===== config.mk =====
export PLATFORM = asap7
export DESIGN_NAME = add_pipe
export DESIGN_NICKNAME = d
export VERILOG_FILES = /design/src/rtl/add_pkg.sv /design/src/rtl/add_slice.sv /design/src/rtl/add_pipe.sv
export SDC_FILE = /design/constraint.sdc
export NUM_CORES = 1
export LEC_CHECK = 0
export ABC_AREA = 1
export ABC_CLOCK_PERIOD_IN_PS = 385
export BUFFER_PORTS_ARGS = -buffer_cell BUFx2_ASAP7_75t_R
export CORE_MARGIN = 1.2
export CORE_UTILIZATION = 45
export CORNER = BC
export CTS_BUF_LIST = BUFx4_ASAP7_75t_R BUFx8_ASAP7_75t_R BUFx16f_ASAP7_75t_R
export DETAILED_ROUTE_END_ITERATION = 16
export GPL_TIMING_DRIVEN = 0
export PLACE_DENSITY = 0.74
export SYNTH_ARGS = -nofsm -noshare
export SYNTH_HDL_FRONTEND = slang
export SYNTH_SLANG_ARGS = --single-unit

===== constraint.sdc =====
# times in ps, capacitances in fF
create_clock -name clk -period 385 [get_ports clk]
set_clock_uncertainty 5 [all_clocks]
set_input_delay 38.5 -clock clk [delete_from_list [all_inputs] [get_ports clk]]
set_output_delay 38.5 -clock clk [all_outputs]
set_load 1 [all_outputs]

===== src/rtl/add_pkg.sv =====
// Shared defaults and configuration check for the pipelined adder.
package add_pkg;

    localparam int ADD_W      = 64;
    localparam int ADD_STAGES = 4;

    function automatic bit add_cfg_ok(input int w, input int stages);
        return (stages >= 1) && (stages <= w) && ((w % stages) == 0);
    endfunction

endpackage


===== src/rtl/add_slice.sv =====
// One S-bit carry slice: registered sum and carry-out, loads only when en is high.
module add_slice #(
    parameter int S = 16
) (
    input  logic         clk,
    input  logic         reset,
    input  logic         en,
    input  logic [S-1:0] a,
    input  logic [S-1:0] b,
    input  logic         cin,
    output logic [S-1:0] sum,
    output logic         cout
);

    logic [S-1:0] sum_q, sum_d;
    logic         cout_q, cout_d;

    always_comb begin
        {cout_d, sum_d} = {1'b0, a} + {1'b0, b} + {{S{1'b0}}, cin};
    end

    always_ff @(posedge clk) begin
        if (reset) begin
            sum_q  <= '0;
            cout_q <= 1'b0;
        end else if (en) begin
            sum_q  <= sum_d;
            cout_q <= cout_d;
        end
    end

    assign sum  = sum_q;
    assign cout = cout_q;

endmodule


===== src/rtl/add_pipe.sv =====
// Pipelined W-bit adder, STAGES cycles input to registered output, throughput 1.
// The whole pipe advances together; a stalled output holds every stage and drops in_ready.
module add_pipe
    import add_pkg::*;
#(
    parameter int W      = ADD_W,
    parameter int STAGES = ADD_STAGES
) (
    input  logic         clk,
    input  logic         reset,
    input  logic         in_valid,
    output logic         in_ready,
    input  logic [W-1:0] a,
    input  logic [W-1:0] b,
    input  logic         cin,
    output logic         out_valid,
    input  logic         out_ready,
    output logic [W-1:0] q,
    output logic         cout
);

    localparam int S = W / STAGES;

    if (!add_cfg_ok(W, STAGES)) begin : g_bad_cfg
        $fatal(1, "add_pipe: need 1 <= STAGES <= W and W a multiple of STAGES");
    end

    logic                    adv;
    logic                    acc;
    logic [STAGES-1:0]       vld_q, vld_d;
    logic [STAGES-1:0][S-1:0] res;
    logic [STAGES-1:0]       carry;

    assign adv      = !out_valid || out_ready;
    assign in_ready = adv;
    assign acc      = in_valid && adv;

    always_comb begin
        vld_d = vld_q;
        if (adv) begin
            vld_d[0] = acc;
            for (int i = 1; i < STAGES; i++) begin
                vld_d[i] = vld_q[i-1];
            end
        end
    end

    always_ff @(posedge clk) begin
        if (reset) begin
            vld_q <= '0;
        end else begin
            vld_q <= vld_d;
        end
    end

    for (genvar k = 0; k < STAGES; k++) begin : g_slice
        logic [S-1:0] op_a, op_b, sum;
        logic         c_in;

        if (k == 0) begin : g_in0
            assign op_a = a[S-1:0];
            assign op_b = b[S-1:0];
            assign c_in = cin;
        end else begin : g_skew
            // Operand slice k waits k cycles so it meets slice k-1's carry.
            logic [S-1:0] a_sk_q [k];
            logic [S-1:0] b_sk_q [k];

            always_ff @(posedge clk) begin
                if (reset) begin
                    for (int i = 0; i < k; i++) begin
                        a_sk_q[i] <= '0;
                        b_sk_q[i] <= '0;
                    end
                end else if (adv) begin
                    a_sk_q[0] <= a[k*S +: S];
                    b_sk_q[0] <= b[k*S +: S];
                    for (int i = 1; i < k; i++) begin
                        a_sk_q[i] <= a_sk_q[i-1];
                        b_sk_q[i] <= b_sk_q[i-1];
                    end
                end
            end

            assign op_a = a_sk_q[k-1];
            assign op_b = b_sk_q[k-1];
            assign c_in = carry[k-1];
        end

        add_slice #(.S(S)) u_slice (
            .clk   (clk),
            .reset (reset),
            .en    (adv),
            .a     (op_a),
            .b     (op_b),
            .cin   (c_in),
            .sum   (sum),
            .cout  (carry[k])
        );

        if (k == STAGES-1) begin : g_last
            assign res[k] = sum;
        end else begin : g_deskew
            logic [S-1:0] ds_q [STAGES-1-k];

            always_ff @(posedge clk) begin
                if (reset) begin
                    for (int i = 0; i < STAGES-1-k; i++) begin
                        ds_q[i] <= '0;
                    end
                end else if (adv) begin
                    ds_q[0] <= sum;
                    for (int i = 1; i < STAGES-1-k; i++) begin
                        ds_q[i] <= ds_q[i-1];
                    end
                end
            end

            assign res[k] = ds_q[STAGES-2-k];
        end
    end

    assign out_valid = vld_q[STAGES-1];
    assign q         = res;
    assign cout      = carry[STAGES-1];

endmodule


### After elaboration in Yosys (flattened, before gate mapping)

Memory sizes are Yosys's and may differ from the RTL's.
Cells that the tools add are included.
W data, S select, Z words.

| storage, ports and cells | value |
|---|---|
| bits in registers | 72 |
| bits of input ports | 133 |
| output and inout bits | 67 |
| word-level logic and storage cells | 73 |
| bits in writable memories | 288 |
| memories | 9 |

Memory list:

| memory | words | bits a word | read ports | clocked after memory_dff | write ports | RTL line | RTL |
|---|---|---|---|---|---|---|---|
| g_slice[0].g_deskew.ds_q | 3 | 16 | 3 | 0 | 3 | add_pipe.sv:104 | `logic [S-1:0] ds_q [STAGES-1-k];` |
| g_slice[3].g_skew.a_sk_q | 3 | 16 | 3 | 0 | 3 | add_pipe.sv:66 | `logic [S-1:0] a_sk_q [k];` |
| g_slice[3].g_skew.b_sk_q | 3 | 16 | 3 | 0 | 3 | add_pipe.sv:67 | `logic [S-1:0] b_sk_q [k];` |
| g_slice[1].g_deskew.ds_q | 2 | 16 | 2 | 0 | 2 | add_pipe.sv:104 |  |
| g_slice[2].g_skew.a_sk_q | 2 | 16 | 2 | 0 | 2 | add_pipe.sv:66 |  |
| g_slice[2].g_skew.b_sk_q | 2 | 16 | 2 | 0 | 2 | add_pipe.sv:67 |  |
| +3 memories | n/a | n/a | n/a | n/a | n/a | n/a |  |

| operators by class | value |
|---|---|
| bitwise operators | 15 |
| $add $sub $neg | 8 |
| multiplexer cells | 26 |
| reductions and logical operators | 6 |

Operator list:

| cell | number |
|---|---|
| $mux W16 | 18 |
| $add A16 B16 Y17 | 4 |
| $add A17 B1 Y17 | 4 |
| $reduce_or A16 Y1 | 3 |
| $or A1 B1 Y1 | 15 |
| $mux W1 | 8 |
| $logic_and A1 B1 Y1 | 1 |
| $logic_not A1 Y1 | 1 |
| $logic_or A1 B1 Y1 | 1 |

### Logic depth before layout (Yosys ltp)

| logic depth | value |
|---|---|
| depth after elaboration | 7 |
| depth in mapped cells | 11 |
| depth with buffers taken out | 11 |

### Hierarchy

A second synthesis with hierarchy kept.

| unflattened totals | value |
|---|---|
| cell total of the unflattened synthesis | 2577 |
| area total of the unflattened synthesis | 345.079 µm² |

By module, submodules not included:

| module | cells each | area each (µm²) | instances | sequential area each (µm²) |
|---|---|---|---|---|
| add_pipe | 1593 | 233.863 | 1 | 85.147 |
| add_slice at g_slice[0].u_slice ... | 246 | 27.994 | 3 | 4.957 |
| add_slice at g_slice[3].u_slice | 246 | 27.235 | 1 | 4.957 |

### Worst setup path after synthesis

OpenSTA, ideal clock, no wires.

| path | value |
|---|---|
| path kind | reg2reg |
| start point | register g_slice[2].u_slice.cout_q |
| end point | register g_slice[3].u_slice.sum_q[10] |
| data required time | 365.0 ps |
| cell stages (with the launch flop) | 12 |
| library setup time | 15.0 ps |
| setup slack | 150.6 ps |
| arrival | 214.3 ps |
| buffers on the path | 0 |
| clock period less this slack | 234.4 ps |
| cell sequence | DFFHQNx1 -> INVx1 -> FAx1 -> INVx1 -> FAx1 -> INVx1 -> NAND2x1 -> AOI21x1 -> AOI21x1 -> OAI21x1 -> AND2x2 -> OAI21x1 |

| on the way | value |
|---|---|
| cells in the longest elaborated chain, start to end | 1 |

RTL lines:

| item | RTL line | RTL |
|---|---|---|
| from (decl) | add_slice.sv:16 | `logic cout_q, cout_d;` |
| from (signal assigned) | add_slice.sv:28 | `cout_q <= cout_d;` |
| $add A17 B1 Y17 | add_slice.sv:19 | `{cout_d, sum_d} = {1'b0, a} + {1'b0, b} + {{S{1'b0}}, cin};` |
| to (signal assigned) | add_slice.sv:27 | `sum_q <= sum_d;` |
| to (decl) | add_slice.sv:15 | `logic [S-1:0] sum_q, sum_d;` |

No other way between the ends.
A chain may end at the register's enable or synchronous reset.

### Final worst setup path

| path | value |
|---|---|
| start point | register g_slice[2].u_slice.cout_q |
| end point | register g_slice[3].u_slice.sum_q[14] |

Same word-level chain as after synthesis.

==> results.yml <==
placement:
  dp_slack_ps: 126.1
  numPortBuffers: 199
  dp_cells: 2133
  place_area_um2: 262.4
  hpwl_um: 4119
  place.gp.congestion: 0.5995
setup_path:
  cp-endpoint: "g_slice[3].u_slice.sum[14]"
  critPathArrivalTime_ps: 311
  cp_max_fo: 4
  r2r-end: "g_slice[3].u_slice.sum[14]"
  r2r_start: "g_slice[2].u_slice.cout"
  cp.buffers_inverters: 3
  crit_chain: "INVx1 -> FAx1 -> INVx1 -> FAx1 -> INVx1 -> NAND2x1 -> AOI21x1 -> AOI21x1 -> OAI21x1 -> AND2x2 -> OAI21x1"
  criticalPathCategory: "flip-flop to flip-flop"
  crit_top_cell: "INVx1"
  r2r_cells: 11
  crit_family: "compound AO/OA/AOI/OAI gates"
  slowest_stage: "DFFHQNx1"
  critPathMaxStageDelay_ps: 36
  cp.required_ps: 438
  reg2reg_slack_ps: 127
  path_depth: 11
  start_kind: "flip-flop"
  end_kind: "flip-flop"
  cp-startpoint: "g_slice[2].u_slice.cout"
floorplanning:
  dieArea_um2: 657.1
  die_h_um: 25.63
  rows: 85
  fp.dieW_um: 25.63
  start_util_pct: 45.69
  io_pins: 200
  core_area_um2: 531.7
power:
  max-vdd-ir-drop_mv: 4.467
  p_total_uw: 3089
  p_leak_uw: 0.1673
  power_density_nw_per_um2: 10600
clocking:
  cts_tree: "done"
  clockBufferDepth: 3
  clock-root-buffer: "BUFx8"
  htree_num_levels: 1
  cts_sinks: 360
  cts_buffers: 20
  cts_setup_buffers: 0
  worst_skew_pair.late_latency_ps: 71
  clk_pin_slew_ps: 15
drt:
  vias: 16590
  drtIter0Drc: 166
  drt_first_pass_iters: 4
  vias_per_cell: 6.777
  drc_errors: 0
  ant_nets: 0
  wl_um: 5290
  wire_per_inst_um: 2.161
worst_hold_path:
  min_path_type: "primary input to flip-flop"
synth:
  ys.flop_type: "DFFHQNx1"
  synthTopCellsByArea: "DFFHQNx1, AO22x1, OAI22x1"
  synthCells: 1764
  synth_cell_types: 31
  yosys.area_share.simple_pct: 12.62
  ys_top_cells_by_count: "DFFHQNx1, INVx1, AO22x1"
  synth_comb_area_leader: "compound AO/OA/AOI/OAI gates"
  synth_top_area_share_pct: 43.22
  avgSynthCellArea_um2: 0.1377
  yosys_warnings: 1
  ys_seq_elements: 360
  synth_xor_area_share_pct: 4.064
  synth_nets: 1905
  synth.largest_area_cell: "DFFHQNx1"
  synth_compound_area_share_pct: 29.45
  synth_async_sr_flop_share_pct: 0
  syn_area_um2: 242.9
  ys_seq_area_share_pct: 43.22
  synth_most_common_cell: "DFFHQNx1"
  synth-adder-area-share_pct: 0.8884
timing:
  finalMaxSlewViolations: 0
  setup_viol: 0
  setup_ws_ps: 126.8
  slew_headroom_pct: 78.41
  fmax_ghz: 3.873
  fin_crit_sh_pct: 67.07
  rsz0062_at_grt: "false"
  period_minus_slack_ps: 258.2
  tightest_slew_ps: 69.10
  hold_viol_final: 0
  tns_ps: 0
cells_and_area:
  syn_to_final_growth_pct: 20.01
  nets: 2407
  drive_gt1_share_pct: 34.33
  nFillCells: 2712
  diodes: 0
  final_cell_count_no_fill: 2448
  multi_input_area_um2: 114.2
  regArea_um2: 105.0
  design_area_um2: 291.5
outcome:
  status: "finished clean"
global_routing:
  grt_pass1_vias: 16230
  grt_pass1_wl_um: 8165
  grt_max_degree: 27
  track_usage_pct: 9.669
  grt_overflow: 0
job:
  maxCapViolCount: 0
-- timing repair --
action | 4_1_cts | 5_1_grt
hold buffers | 276 | 5
resized for setup | 0 | 0
hold endpoints to repair | 100 | 5
-- area by class of cell --
class	count	area share, %
well taps	170	1.701
repair buffers	480	12.00
inverters	327	4.927
plain buffers	117	3.206
clock inverters	7	0.3951
flip-flops and latches	360	36.01
clock buffers	27	2.571
multi-input cells	960	39.18
-- through the flow --
step | utilization (%) | hold slack (ps)
6_report | 54.83 | 3.178
5_1_grt | 54.83 | 0.1032
4_1_cts | 54.76 | 0.07673
3_5_place_dp | 49.35 | 29.53
3_3_place_gp | 49.35 | 29.21
2_1_floorplan | - | 28.44
-- worst min path at each step --
stage | start | endpoint | slack [ps] | cells after the start
floorplan | g_slice[0].g_deskew.ds_q[0][16] | g_slice[0].g_deskew.ds_q[0][16] | 28 | 1
global placement | g_slice[1].g_deskew.ds_q[0][1] | g_slice[1].g_deskew.ds_q[0][1] | 29 | 1
detailed placement | g_slice[1].g_deskew.ds_q[0][1] | g_slice[1].g_deskew.ds_q[0][1] | 30 | 1
CTS | b[46] | g_slice[2].g_skew.b_sk_q[0][14] | 0.08 | 4
global route | b[17] | g_slice[1].g_skew.b_sk_q[0][1] | 0.1 | 4
finish | b[31] | g_slice[1].g_skew.b_sk_q[0][15] | 3 | 4
-- logic make-up after synthesis --
family	after synthesis
and+or+nand+nor	325
AOI/OAI and AO/OA	562
buffers and inverters	444
DFF	360
adders and majority gates	12
xor gates and xnor gates	61
-- worst reg2reg max path, stage delays in order, from the launching register on --
cell	delay, ps
DFFHQNx1	36
INVx1	13
FAx1	28
INVx1	20
FAx1	29
INVx1	12
NAND2x1	14
AOI21x1	20
AOI21x1	26
OAI21x1	15
AND2x2	19
OAI21x1	8
-- cell usage in the layout, fill, tap and decap left out, types with 3 or more instances in the layout --
cell      instances
AOI21x1          71
XNOR2x2          16
INVx1           323
AO21x1           22
DFFHQNx1        360
OAI22x1         139
NAND2x2          11
MAJx2             4
AND3x1            3
OAI21x1         130
NOR2x2           10
NOR2x1          106
BUFx8             5
BUFx6f            8
BUFx2           573
BUFx16f          20
OR2x2             6
AO22x1          184
FAx1              8
INVx2             5
BUFx3            16
XOR2x2           39
XNOR2x1           4
AND2x2           47
NAND2x1         128
OA21x2            8
NOR3x1            5
AND2x4            5
AO32x1            8
-- power breakdown --
| group | switching, uW | internal, uW |
|---|---|---|
| combinational | 239 | 225 |
| sequential | 58.5 | 1500 |
| clock | 509 | 560 |
| total | 806 | 2280 |
-- metal layers --
metal / wire (um) / global-route usage, %
M2: 2117 / 21.62
M3: 2693 / 21.42
M4: 332 / 2.034
M5: 146 / 1.480
M6: 0 / 0
M7: 0 / 0
-- sequential cells by signal, indices dropped and copies added (netlist names) --
signal                 count
g_slice.g_deskew.ds_q     96
g_slice.g_skew.a_sk_q     96
g_slice.g_skew.b_sk_q     96
g_slice.u_slice.cout       4
g_slice.u_slice.sum       64
vld_q                      4
No activity file was read; power rests on OpenSTA's default activity.
